**src/rtl/dna_pkg.sv**
```systemverilog
// Shared DNA symbol encodings, orientation prefixes and transmit FSM states.
// The decoder uses the same prefix constants.
package dna_pkg;

    typedef logic [1:0] sym_t;

    localparam sym_t SYM_1 = 2'b01;
    localparam sym_t SYM_2 = 2'b10;
    localparam sym_t SYM_3 = 2'b11;
    localparam sym_t SYM_4 = 2'b00;

    // Upper symbol goes out first.
    localparam logic [3:0] PFX_FWD = 4'b0100;
    localparam logic [3:0] PFX_REV = 4'b1011;

    typedef enum logic [1:0] {IDLE, PRE0, PRE1, PAY} tx_state_t;

    function automatic int unsigned cnt_w(input int unsigned n);
        return (n - 2 > 1) ? $clog2(n - 2) : 1;
    endfunction

endpackage

```
**src/rtl/prefix_tx_if.sv**
```systemverilog
// Payload-in and symbol-out streams of prefix_tx; slave is the transmitter's view.
interface prefix_tx_if
    import dna_pkg::*;
#(
    parameter int unsigned N = 100
);
    logic                 in_valid;
    logic                 in_ready;
    logic [2*(N-2)-1:0]   payload_in;
    logic                 reverse_in;
    logic                 sym_valid;
    logic                 sym_ready;
    sym_t                 sym_out;
    logic                 sym_first;
    logic                 sym_last;
    logic                 busy;

    modport master (
        output in_valid, payload_in, reverse_in, sym_ready,
        input  in_ready, sym_valid, sym_out, sym_first, sym_last, busy
    );

    modport slave (
        input  in_valid, payload_in, reverse_in, sym_ready,
        output in_ready, sym_valid, sym_out, sym_first, sym_last, busy
    );

endinterface

```
**src/rtl/prefix_tx.sv**
```systemverilog
// Frames an (N-2)-symbol payload with a 2-symbol orientation prefix and
// serializes it one symbol per handshake over a valid/ready stream.
module prefix_tx
    import dna_pkg::*;
#(
    parameter int unsigned N = 100
) (
    input  logic         clk,
    input  logic         rst,
    prefix_tx_if.slave   tx
);

    localparam int unsigned     PW       = 2 * (N - 2);
    localparam int unsigned     CW       = cnt_w(N);
    localparam logic [CW-1:0]   CNT_INIT = CW'(N - 3);

    tx_state_t       r_state, w_state_nxt;
    logic [PW-1:0]   r_shift, w_shift_nxt;
    logic [CW-1:0]   r_cnt, w_cnt_nxt;
    logic            r_rev, w_rev_nxt;
    logic            r_sym_valid, r_sym_first, r_sym_last;
    sym_t            r_sym_out, w_sym_nxt;
    logic            w_in_hs, w_sym_hs;

    assign w_in_hs  = tx.in_valid && (r_state == IDLE);
    assign w_sym_hs = r_sym_valid && tx.sym_ready;

    always_ff @(posedge clk or posedge rst) begin
        if (rst) begin
            r_state     <= IDLE;
            r_shift     <= '0;
            r_cnt       <= '0;
            r_rev       <= 1'b0;
            r_sym_valid <= 1'b0;
            r_sym_out   <= SYM_4;
            r_sym_first <= 1'b0;
            r_sym_last  <= 1'b0;
        end else begin
            r_state     <= w_state_nxt;
            r_shift     <= w_shift_nxt;
            r_cnt       <= w_cnt_nxt;
            r_rev       <= w_rev_nxt;
            r_sym_valid <= (w_state_nxt != IDLE);
            r_sym_out   <= w_sym_nxt;
            r_sym_first <= (w_state_nxt == PRE0);
            r_sym_last  <= (w_state_nxt == PAY) && (w_cnt_nxt == '0);
        end
    end

    always_comb begin
        w_state_nxt = r_state;
        w_shift_nxt = r_shift;
        w_cnt_nxt   = r_cnt;
        w_rev_nxt   = r_rev;
        w_sym_nxt   = SYM_4;

        case (r_state)
            IDLE: if (w_in_hs) begin
                w_state_nxt = PRE0;
                w_shift_nxt = tx.payload_in;
                w_cnt_nxt   = CNT_INIT;
                w_rev_nxt   = tx.reverse_in;
            end
            PRE0: if (w_sym_hs) w_state_nxt = PRE1;
            PRE1: if (w_sym_hs) w_state_nxt = PAY;
            PAY: if (w_sym_hs) begin
                w_shift_nxt = r_rev ? (r_shift >> 2) : (r_shift << 2);
                if (r_cnt == '0) w_state_nxt = IDLE;
                else             w_cnt_nxt   = r_cnt - CW'(1);
            end
            default: w_state_nxt = IDLE;
        endcase

        // Outputs are registered, so the symbol is chosen from next-state values.
        case (w_state_nxt)
            PRE0:    w_sym_nxt = w_rev_nxt ? PFX_REV[3:2] : PFX_FWD[3:2];
            PRE1:    w_sym_nxt = w_rev_nxt ? PFX_REV[1:0] : PFX_FWD[1:0];
            PAY:     w_sym_nxt = w_rev_nxt ? w_shift_nxt[1:0] : w_shift_nxt[PW-1 -: 2];
            default: w_sym_nxt = SYM_4;
        endcase
    end

    assign tx.in_ready  = (r_state == IDLE);
    assign tx.busy      = (r_state != IDLE);
    assign tx.sym_valid = r_sym_valid;
    assign tx.sym_out   = r_sym_out;
    assign tx.sym_first = r_sym_first;
    assign tx.sym_last  = r_sym_last;

endmodule
```
**src/flat_wrapper.sv**
```systemverilog
// flat-port wrapper written by rule: the top's interface ports become plain ports
module prefix_tx_flat import dna_pkg::*;
#(
    parameter int unsigned N = 100
)
  (clk, rst, tx_in_valid, tx_payload_in, tx_reverse_in, tx_sym_ready, tx_in_ready, tx_sym_valid, tx_sym_out, tx_sym_first, tx_sym_last, tx_busy);
  prefix_tx_if #(.N(N)) tx_i ();
  input  logic clk;
  input  logic rst;
  input wire logic [$bits(tx_i.in_valid)-1:0] tx_in_valid;
  input wire logic [$bits(tx_i.payload_in)-1:0] tx_payload_in;
  input wire logic [$bits(tx_i.reverse_in)-1:0] tx_reverse_in;
  input wire logic [$bits(tx_i.sym_ready)-1:0] tx_sym_ready;
  output wire logic [$bits(tx_i.in_ready)-1:0] tx_in_ready;
  output wire logic [$bits(tx_i.sym_valid)-1:0] tx_sym_valid;
  output wire logic [$bits(tx_i.sym_out)-1:0] tx_sym_out;
  output wire logic [$bits(tx_i.sym_first)-1:0] tx_sym_first;
  output wire logic [$bits(tx_i.sym_last)-1:0] tx_sym_last;
  output wire logic [$bits(tx_i.busy)-1:0] tx_busy;
  assign tx_i.in_valid = tx_in_valid;
  assign tx_i.payload_in = tx_payload_in;
  assign tx_i.reverse_in = tx_reverse_in;
  assign tx_i.sym_ready = tx_sym_ready;
  assign tx_in_ready = tx_i.in_ready;
  assign tx_sym_valid = tx_i.sym_valid;
  assign tx_sym_out = tx_i.sym_out;
  assign tx_sym_first = tx_i.sym_first;
  assign tx_sym_last = tx_i.sym_last;
  assign tx_busy = tx_i.busy;
  prefix_tx #(.N(N)) u_core (.clk(clk), .rst(rst), .tx(tx_i));
endmodule
```
**config.mk**
```make
export PLATFORM = asap7
export DESIGN_NAME = prefix_tx_flat
export DESIGN_NICKNAME = d
export VERILOG_FILES = /design/src/rtl/dna_pkg.sv /design/src/rtl/prefix_tx_if.sv /design/src/rtl/prefix_tx.sv /design/src/flat_wrapper.sv
export SDC_FILE = /design/constraint.sdc
export NUM_CORES = 1
export LEC_CHECK = 0
export BUFFER_PORTS_ARGS = -buffer_cell BUFx2_ASAP7_75t_R
export CAP_MARGIN = 25
export CORE_ASPECT_RATIO = 0.7
export CORE_UTILIZATION = 47
export CORNER = BC
export DETAILED_ROUTE_END_ITERATION = 16
export PLACE_DENSITY = 0.7
export RECOVER_POWER = 100
export SETUP_SLACK_MARGIN = 50.0
export SLEW_MARGIN = 20
export SYNTH_ARGS = -nofsm -noshare
export SYNTH_HDL_FRONTEND = slang
export SYNTH_SLANG_ARGS = --single-unit
```
**constraint.sdc**
```tcl
# times in ps, capacitances in fF
create_clock -name clk -period 1020 [get_ports clk]
set_input_delay 102 -clock clk [delete_from_list [all_inputs] [get_ports clk]]
set_output_delay 102 -clock clk [all_outputs]
set_load 1 [all_outputs]
```
==> reports/results.tsv, run 1 <==
stage	metric	value	unit
yosys	synth-async-reset-ratio	1.00	
final_layout	area_growth	17.0	%
yosys	synth_seq_cells	211	
routing	wl_per_cell	2.41	µm
pwr	p_switching	0.480	mW
yosys	synth-seq-area-share	0.501	
yosys	synth_most_common_cell	DFFASRHQNx1	
critical_path	worstSetupStartpointType	flop	
placement	gp_congestion	0.541	
pwr	power_frac_comb	0.337	
floorplan	die_w	24.0	µm
routing	first_iter_violations	446	
floorplan	dieArea	418	µm²
final_layout	nNetsFinal	1523	
critical_path	setup.worst_path.class	reg2reg	
yosys	ys_warn_count	1	
outcome	failed_checks	capacitance limit, slew limit	
grt	grt_pass1_wl	5.50	mm
final_layout	antenna_cells	0	
critical_path	critical_path.top_delay_family	simple AND/OR/NAND/NOR gates	
grt	grt_pass1_vias	10500	
pwr	p_per_area	6580	nW/µm²
critical_path	end_kind	flop	
clock_network	clock_latency	63	ps
floorplan	ios	208	
grt	grt_max_degree	119	
routing	firstDrtPassIters	4	
placement	post-dp-hpwl	2.34	mm
final_layout	multi_input_area	63.1	µm²
sta	worst_pin_slew	624	ps
floorplan	initial_core_util	0.480	
yosys	synth_area	160	µm²
sta	slew_viol_final	194	
clock_network	cts.root.buffer_cell	BUFx8	
outcome	status	finished with violations	
yosys	synth_common_cells	211 x DFFASRHQNx1, 210 x INVx1, 195 x OAI21x1	
yosys	synth_cell_types	31	
final_layout	drive_above_1_share	0.346	
final_layout	regArea	80.0	µm²
yosys	synthFlopType	DFFASRHQNx1	
clock_network	clkSinkCount	211	
critical_path	cpPeakStageDelay	167	ps
pwr	internal_power	0.748	mW
clock_network	cts_buffers	13	
sta	finalSetupViolations	0	
yosys	post_synth.cell_area_avg	0.165	µm²
clock_network	holdBufCountCts	0	
placement	io_buffers	207	
placement	dpl.cell_count	1415	
sta	max_slew_margin	-0.949	
sta	max_freq	1.60	GHz
critical_path	slowest_stage	OR3x1	
pwr	ir_drop	3030	µV
grt	gr-usage-all-layers	0.0982	
routing	wirelength	3.47	mm
pwr	leakage	82.0	nW
clock_network	clk_pin_slew	15	ps
placement	dpl-instance-area	183	µm²
critical_path	crit_fanout	111	
clock_network	htreeDepth	1	
clock_network	ctsResizeCount	0	
grt	overflow	0	
yosys	synth_top_area_cell	DFFASRHQNx1	
final_layout	nFillCells	1754	
yosys	synthCells	965	
sta	tns	0	ps
floorplan	die_h	17.4	µm
critical_path	cp_cell_sequence	OR3x1, OR3x1, BUFx2, BUFx2, OA222x2, AOI21x1, AO32x1	
pwr	swShare	0.391	
sta	fin_crit	626	ps
floorplan	core_region_area	332	µm²
clock_network	post-cts-setup-buffers	0	
clock_network	max-clock-path-buffers	3	
min_path	hp-class	reg2reg	
final_layout	fin_cells	1440	
routing	via_count	11700	
sta	grt_setup_unrepaired	no	
final_layout	stdcell_area	187	µm²
yosys	synth_area_leaders	DFFASRHQNx1 50%, OA222x2 21%, OAI21x1 14%	
sta	post-route-period-util	0.614	
floorplan	rows	56	
critical_path	cp_num_buf_inv	2	
pwr	power_frac_seq	0.472	
run	cap_violations	2	
sta	clock-skew-final	5.77	ps
yosys	yosysTopAreaCellShare	0.501	
critical_path	arrival	672	ps
clock_network	cts_tree	done	
final_layout	post-route-util	0.562	
critical_path	critPathRequiredTime	1066	ps
pwr	pwr-share-clk	0.191	
sta	hold_viol	0	
routing	ant_nets	0	
routing	drc	0	
routing	viasPerCell	8.15	
[flip-flops by register name (all words and copies together), names as in the netlist]
signal	flops
u_core.r_state	2
u_core.tx.sym_last	1
u_core.r_cnt	7
u_core.r_rev	1
u_core.tx.sym_out	2
u_core.tx.sym_first	1
u_core.r_shift	196
u_core.tx.sym_valid	1
[final timing paths]
kind,from,to,slack (ps),cells past startpoint
worst max-delay path,u_core.r_state[0],u_core.tx.sym_out[1],394,7
worst min-delay path,u_core.r_shift[88],u_core.r_shift[88],40,1
worst max register to register,u_core.r_state[0],u_core.tx.sym_out[1],394,7
worst min register to register,u_core.r_shift[88],u_core.r_shift[88],40,1
max in group asynchronous,rst,u_core.r_shift[44],717,4
min in group asynchronous,rst,u_core.r_shift[56],100,2
[stage by stage]
stage               setup WS [ps]  power [mW]  hold slack (ps)
floorplan                     518       0.948             38.6
global placement              593       0.988             40.2
detailed placement            594        1.00             40.4
CTS                           645        1.23             40.6
global route                  391        1.27             41.4
finish                        394        1.23             40.5
[area by class of cell]
cell class	count	share of cell area
tap	112	0.0175
sequential	211	0.429
tie	211	0.0494
inverter	212	0.0497
clock inverter	4	0.00352
multi-input combinational	451	0.338
timing repair buffer	222	0.0898
clock buffer	17	0.0232
[power groups by stage]
stage               sequential [mW]  combinational [mW]  clock (mW)
floorplan                     0.563               0.384           0
global placement              0.584               0.404           0
detailed placement            0.585               0.417           0
CTS                           0.579               0.417       0.237
global route                  0.588               0.433       0.245
finish                        0.580               0.414       0.235
[layout by cell type, fill, tap and decap left out, types with 2 or more instances in the layout]
cell	netlist	final
NAND2x1	6	6
TIEHIx1	1	211
OR2x2	3	3
OA211x2	3	3
INVx4	0	2
OAI22x1	3	3
AO32x1	2	2
AO21x1	5	5
AO221x1	2	2
BUFx2	82	219
OA21x2	6	6
DFFASRHQNx1	211	211
INVx1	210	212
NOR2x1	4	4
OA222x2	193	193
BUFx8	0	6
OAI21x1	195	195
OR3x1	2	2
BUFx16f	0	12
AND4x1	3	3
AOI21x1	5	5
AND3x1	4	5
AND2x2	7	7
[cell families (layout without fill, tap and decap cells)]
| kind of cell | Yosys count | count (layout) | synth area share |
|---|---|---|---|
| DFF | 211 | 211 | 0.501 |
| and+or+nand+nor | 35 | 35 | 0.0225 |
| other | 1 | 211 | 0.000274 |
| buffers and inverters | 302 | 455 | 0.101 |
| AOI/OAI and AO/OA | 416 | 416 | 0.374 |
[routing by layer]
layer	vias up	wire length [µm]	GRT usage
M4	150	348	0.0216
M1	4127	-	-
M5	0	147	0.0241
M2	6622	1310	0.253
M7	-	0	0
M3	836	1660	0.186
M6	0	0	0
No activity file was read; power rests on OpenSTA's default activity.
==> run 2, diff against run 1 <==
==> constraint.sdc (replaced) <==
# times in ps, capacitances in fF
create_clock -name clk -period 620 [get_ports clk]
set_input_delay 62 -clock clk [delete_from_list [all_inputs] [get_ports clk]]
set_output_delay 62 -clock clk [all_outputs]
set_load 1 [all_outputs]
==> run 2 against run 1 <==
Net effect: the run ends with slew limit unresolved; sequential cell count unchanged; clock-buffer cell count fell by 1; sequential power increased by 64%; clock power is 60% higher; core utilization is essentially flat; non-clock buffer count is 1 higher; hold slack got worse by 22 ps; die area did not move; critical path depth shrank 1; combinational power increased by 67%; register-to-register slack worse by 220 ps; setup slack worse by 220 ps; highest routed layer unchanged.
==> reports/results.tsv, run 2 (synthesis results as in run 1) <==
stage	metric	value	unit	change
outcome	status	finished with violations		
outcome	failed_checks	slew limit		
sta	hold_viol	0		unchanged
placement	gp_congestion	0.550		+1.7%
sta	grt_setup_unrepaired	no		
sta	timing.final.ws_setup	172	ps	-222 ps
critical_path	worstSetupStartpointType	flop		
sta	slew_viol_final	97		-50%
pwr	finalPower	2.02	mW	+64%
routing	via_count	11800		+0.72%
final_layout	final_common_cell	BUFx2		
sta	tns	0	ps	unchanged
grt	overflow	0		unchanged
pwr	power_frac_comb	0.342		+0.005
clock_network	max-clock-path-buffers	3		unchanged
final_layout	antenna_cells	0		unchanged
clock_network	cts.root.buffer_cell	BUFx8		
final_layout	top_register	u_core.r_shift		
sta	worst_pin_slew	390	ps	-234 ps
critical_path	arrival	494	ps	-178 ps
placement	dpl-instance-area	183	µm²	+0.16%
final_layout	top_regs	u_core.r_shift x196, u_core.r_cnt x7		
routing	drc	0		unchanged
floorplan	die_w	24.0	µm	unchanged
floorplan	dieArea	418	µm²	unchanged
run	cap_violations	0		-2
pwr	leakage	82.3	nW	+0.39%
final_layout	nNetsFinal	1523		unchanged
final_layout	largest_reg_flops	196		unchanged
sta	max_slew_margin	-0.218		+0.731
clock_network	post-cts-setup-buffers	0		unchanged
critical_path	end_kind	flop		
placement	post-dp-hpwl	2.36	mm	+1.2%
clock_network	clock_latency	62	ps	about the same
pwr	p_switching	0.786	mW	+64%
final_layout	area_growth	17.1	%	about the same
grt	grt_pass1_wl	5.52	mm	+0.44%
clock_network	ctsResizeCount	0		unchanged
critical_path	critPathRequiredTime	666	ps	-400 ps
critical_path	setup.worst_path.class	reg2reg		
clock_network	clk_pin_slew	15	ps	about the same
floorplan	ios	208		unchanged
pwr	ir_drop	4760	µV	+57%
placement	dp_slack	272	ps	-322 ps
clock_network	htreeDepth	1		unchanged
grt	grt_max_degree	167		+40%
clock_network	cts_tree	done		
sta	max_freq	2.23	GHz	+40%
final_layout	layout_common_cells	218 x BUFx2, 212 x INVx1, 211 x DFFASRHQNx1, 211 x TIEHIx1, 195 x OAI21x1		
min_path	hp-class	in2reg		
grt	grt_pass1_vias	10500		-0.86%
routing	ant_nets	0		unchanged
floorplan	die_h	17.4	µm	unchanged
sta	finalSetupViolations	0		unchanged
routing	wirelength	3.49	mm	+0.61%
sta	fin_crit	448	ps	-178 ps
critical_path	crit_fanout	71		-36%
clock_network	holdBufCountCts	0		unchanged
placement	io_buffers	207		unchanged
clock_network	clkSinkCount	211		unchanged
routing	first_iter_violations	435		-2.5%
floorplan	rows	56		unchanged
sta	clock-skew-final	6.83	ps	+1.06 ps
pwr	swShare	0.390		-0.00144
grt	gr-usage-all-layers	0.0988		+0.000593
routing	firstDrtPassIters	4		unchanged
pwr	power_frac_seq	0.472		about the same
routing	wl_per_cell	2.42	µm	+0.61%
pwr	p_per_area	10800	nW/µm²	+64%
final_layout	drive_above_1_share	0.346		+0.000753
floorplan	core_region_area	332	µm²	unchanged
routing	viasPerCell	8.21		+0.72%
final_layout	stdcell_area	187	µm²	about the same
floorplan	initial_core_util	0.480		unchanged
sta	post-route-period-util	0.723		+0.109
pwr	pwr-share-clk	0.186		-0.005
clock_network	cts_buffers	12		-1
pwr	internal_power	1.23	mW	+65%
## run 2: cell type report
type	instances	area [µm²]
clock buffer	16	4.27
clock inverter	4	0.306
fill	1785	145
inverter	212	9.27
multi-input combinational	451	63.2
sequential	211	80.0
tap	112	3.27
tie	211	9.23
timing repair buffer	223	17.3
## run 2: worst max-delay path, stage by stage, from the launching register on
cell and delay, ps:
DFFASRHQNx1 65, OR3x1 30, OR3x1 80, BUFx2 89
BUFx2 65, OA222x2 39, OAI21x1 6
## run 2: path summary, 6_finish.rpt
path                                        to          startpoint  cells after the start  slack [ps]
setup reg to reg           u_core.r_shift[161]   u_core.r_state[0]                      6         172
hold reg to reg             u_core.r_shift[18]  u_core.r_shift[18]                      1          40
max in group asynchronous   u_core.r_shift[45]                 rst                      5         274
setup / recovery           u_core.r_shift[161]   u_core.r_state[0]                      6         172
min in group asynchronous   u_core.r_shift[59]                 rst                      2          46
hold / removal             u_core.r_shift[195]  tx_payload_in[195]                      2          18
## run 2: power groups by stage
stage	sequential [mW]	combinational (mW)	clock, mW
final	0.953	0.691	0.375
after global routing	0.966	0.723	0.392
after CTS	0.952	0.682	0.379
after detailed placement	0.962	0.681	0
after global placement	0.961	0.668	0
after floorplan	0.927	0.632	0
## run 2: stage by stage
step	std cells	util	hold slack, ps
after global placement	1413	0.546	39.9
after detailed placement	1417	0.550	40.4
after floorplan	1175	-	38.6
after CTS	1437	0.564	13.5
final	1440	0.562	18.4
after global routing	1440	0.562	15.5
## run 2: per-layer routing
layer / global-route usage / up-vias / wire [µm]
M4: 0.0248 / 143 / 366
M5: 0.0226 / 0 / 140
M3: 0.188 / 873 / 1660
M1: - / 4127 / -
M2: 0.252 / 6677 / 1330
M7: 0 / - / 0
M6: 0 / 0 / 0
==> run 3, diff against run 2 <==
--- a/config.mk
+++ b/config.mk
@@ -11,7 +11,7 @@
 export CORE_UTILIZATION = 47
 export CORNER = BC
 export DETAILED_ROUTE_END_ITERATION = 16
-export PLACE_DENSITY = 0.7
+export PLACE_DENSITY = 0.72
 export RECOVER_POWER = 100
 export SETUP_SLACK_MARGIN = 50.0
 export SLEW_MARGIN = 20
==> constraint.sdc (replaced) <==
# times in ps, capacitances in fF
create_clock -name clk -period 384 [get_ports clk]
set_input_delay 38.4 -clock clk [delete_from_list [all_inputs] [get_ports clk]]
set_output_delay 38.4 -clock clk [all_outputs]
set_load 1 [all_outputs]
==> run 3 against run 2 <==
Net effect: the flow now finishes without violations; non-clock buffer count grew 107; clock skew fell by 1.4 ps; clock power grew 58%; critical endpoint is now u_core.r_shift[100]; largest power group unchanged; design area is 4.1% higher.
==> reports/results.tsv, run 3 (synthesis results as in run 1) <==
stage	metric	value	unit	change
outcome	status	finished clean		
clock_network	clk_pin_slew	16	ps	+2 ps
final_layout	layout_common_cells	320 x BUFx2, 212 x INVx1, 211 x DFFASRHQNx1, 211 x TIEHIx1, 195 x OAI21x1		
floorplan	rows	56		unchanged
sta	fin_crit	331	ps	-117 ps
critical_path	r2r_setup_slack	53	ps	-119 ps
min_path	hp-class	in2reg		
critical_path	worstSetupStartpointType	flop		
grt	gr-usage-all-layers	0.101		+0.00228
placement	io_buffers	207		unchanged
routing	drc	0		unchanged
routing	wirelength	3.63	mm	+3.9%
routing	wl_per_cell	2.35	µm	-3.2%
floorplan	core_region_area	332	µm²	unchanged
sta	max_slew_margin	0.131		+0.348
sta	max_freq	3.02	GHz	+35%
clock_network	clkSinkCount	211		unchanged
grt	grt_pass1_wl	5.65	mm	+2.4%
final_layout	area_growth	21.9	%	
critical_path	critPathRequiredTime	434	ps	-232 ps
clock_network	clock_latency	62	ps	about the same
final_layout	top_regs	u_core.r_shift x196, u_core.r_cnt x7		
run	cap_violations	0		unchanged
routing	via_count	12300		+3.9%
critical_path	reg2reg_to	u_core.r_shift[100]		
sta	finalSetupViolations	0		unchanged
sta	worst_pin_slew	278	ps	-111 ps
critical_path	crit_path_start	u_core.r_state[1]		
sta	whs	0.310	ps	-18.1 ps
clock_network	htreeDepth	1		unchanged
floorplan	dieArea	418	µm²	unchanged
routing	first_iter_violations	413		-5.1%
routing	firstDrtPassIters	4		unchanged
clock_network	cts_tree	done		
grt	grt_pass1_vias	11000		+4.8%
sta	post-route-period-util	0.863		+0.140
pwr	p_per_area	16800	nW/µm²	+55%
floorplan	ios	208		unchanged
sta	grt_setup_unrepaired	no		
final_layout	largest_reg_flops	196		unchanged
sta	hold_viol	0		unchanged
clock_network	post-cts-setup-buffers	0		unchanged
final_layout	nFillCells	1644		-7.9%
clock_network	ctsResizeCount	0		unchanged
final_layout	final_common_cell	BUFx2		
sta	clock-skew-final	5.40	ps	-1.42 ps
pwr	leakage	86.7	nW	+5.2%
pwr	ir_drop	8600	µV	+81%
grt	grt_max_degree	98		-41%
floorplan	initial_core_util	0.480		unchanged
floorplan	die_w	24.0	µm	unchanged
final_layout	nNetsFinal	1631		+7.1%
critical_path	crit_fanout	37		-48%
sta	slew_viol_final	0		-100%
clock_network	cts_buffers	13		+1
final_layout	antenna_cells	0		unchanged
routing	ant_nets	0		unchanged
final_layout	drive_above_1_share	0.395		+0.0486
placement	gp_congestion	0.546		-0.78%
min_path	worstHoldStart	tx_payload_in[9]		
clock_network	cts.root.buffer_cell	BUFx8		
final_layout	top_register	u_core.r_shift		
sta	tns	0	ps	unchanged
placement	post-dp-hpwl	2.47	mm	+4.4%
critical_path	worstReg2RegStart	u_core.r_state[1]		
critical_path	arrival	381	ps	-113 ps
grt	overflow	0		unchanged
critical_path	end_kind	flop		
routing	drt-m2-wl	1.35	mm	+1.7%
critical_path	endpoint	u_core.r_shift[100]		
routing	dr_wl_m4	419	µm	+14%
routing	viasPerCell	7.95		-3.1%
routing	m3_length	1.72	mm	+3.6%
clock_network	max-clock-path-buffers	3		unchanged
critical_path	ff2ff_path_depth	6		unchanged
floorplan	die_h	17.4	µm	unchanged
routing	highest_layer	M5		
clock_network	holdBufCountCts	65		+65
critical_path	setup.worst_path.class	reg2reg		
==> run 3: cell count changes in the layout (fill, tap and decap cells not counted), moves of 2 or more <==
cell and delta:
BUFx6f +10, BUFx12 -2, BUFx16f -4, BUFx2 +102, INVx3 -3
==> run 3: worst min path at each step <==
stage          slack [ps]                  end  cells after the start
5_1_grt              0.05   u_core.r_shift[91]                      4
6_report              0.3    u_core.r_shift[9]                      4
3_5_place_dp           40      u_core.r_cnt[3]                      1
3_3_place_gp           40  u_core.r_shift[142]                      1
2_1_floorplan          39  u_core.r_shift[153]                      1
4_1_cts              0.05   u_core.r_shift[94]                      4
==> run 3: final cells by class <==
type,instances,area (µm²),area share
Clock buffer,17,4.13,0.0212
Tap cell,112,3.27,0.0168
Multi-Input combinational cell,451,63.4,0.326
Timing Repair Buffer,330,24.8,0.128
Inverter,212,9.27,0.0477
Clock inverter,1,0.408,0.00210
Sequential cell,211,80.0,0.411
Tie cell,211,9.23,0.0474
==> run 3: report_power, final <==
part / switching (mW) / internal [mW] / leakage [nW]
combinational: 0.618 / 0.515 / 60.6
sequential: 0.373 / 1.17 / 21.8
clock: 0.290 / 0.300 / 4.24
total: 1.28 / 1.99 / 86.7
==> run 3: worst max-delay path: stages, from the launching register on <==
cell and delay (ps):
DFFASRHQNx1 68, NOR2x2 19, AND3x1 34, NAND2x1 91, BUFx6f 36, OA222x2 34, OAI21x1 9
==> run 3: metal layers <==
metal  track usage  vias up
M1               -     4340
M2           0.258     6845
M3           0.191      952
M4          0.0266      146
M5          0.0232        0
M6               0        0
M7               0        -
==> run 3: metrics by stage <==
step | total power, mW | std cells | util | instance area, µm² | worst slack (ps)
2_1_floorplan | 2.51 | 1175 | - | 169 | 150
5_1_grt | 3.36 | 1545 | 0.585 | 195 | 45.0
3_5_place_dp | 2.67 | 1425 | 0.551 | 183 | 97.5
6_report | 3.27 | 1545 | 0.585 | 195 | 52.8
4_1_cts | 3.26 | 1508 | 0.579 | 192 | 92.3
3_3_place_gp | 2.65 | 1425 | 0.551 | 183 | 103
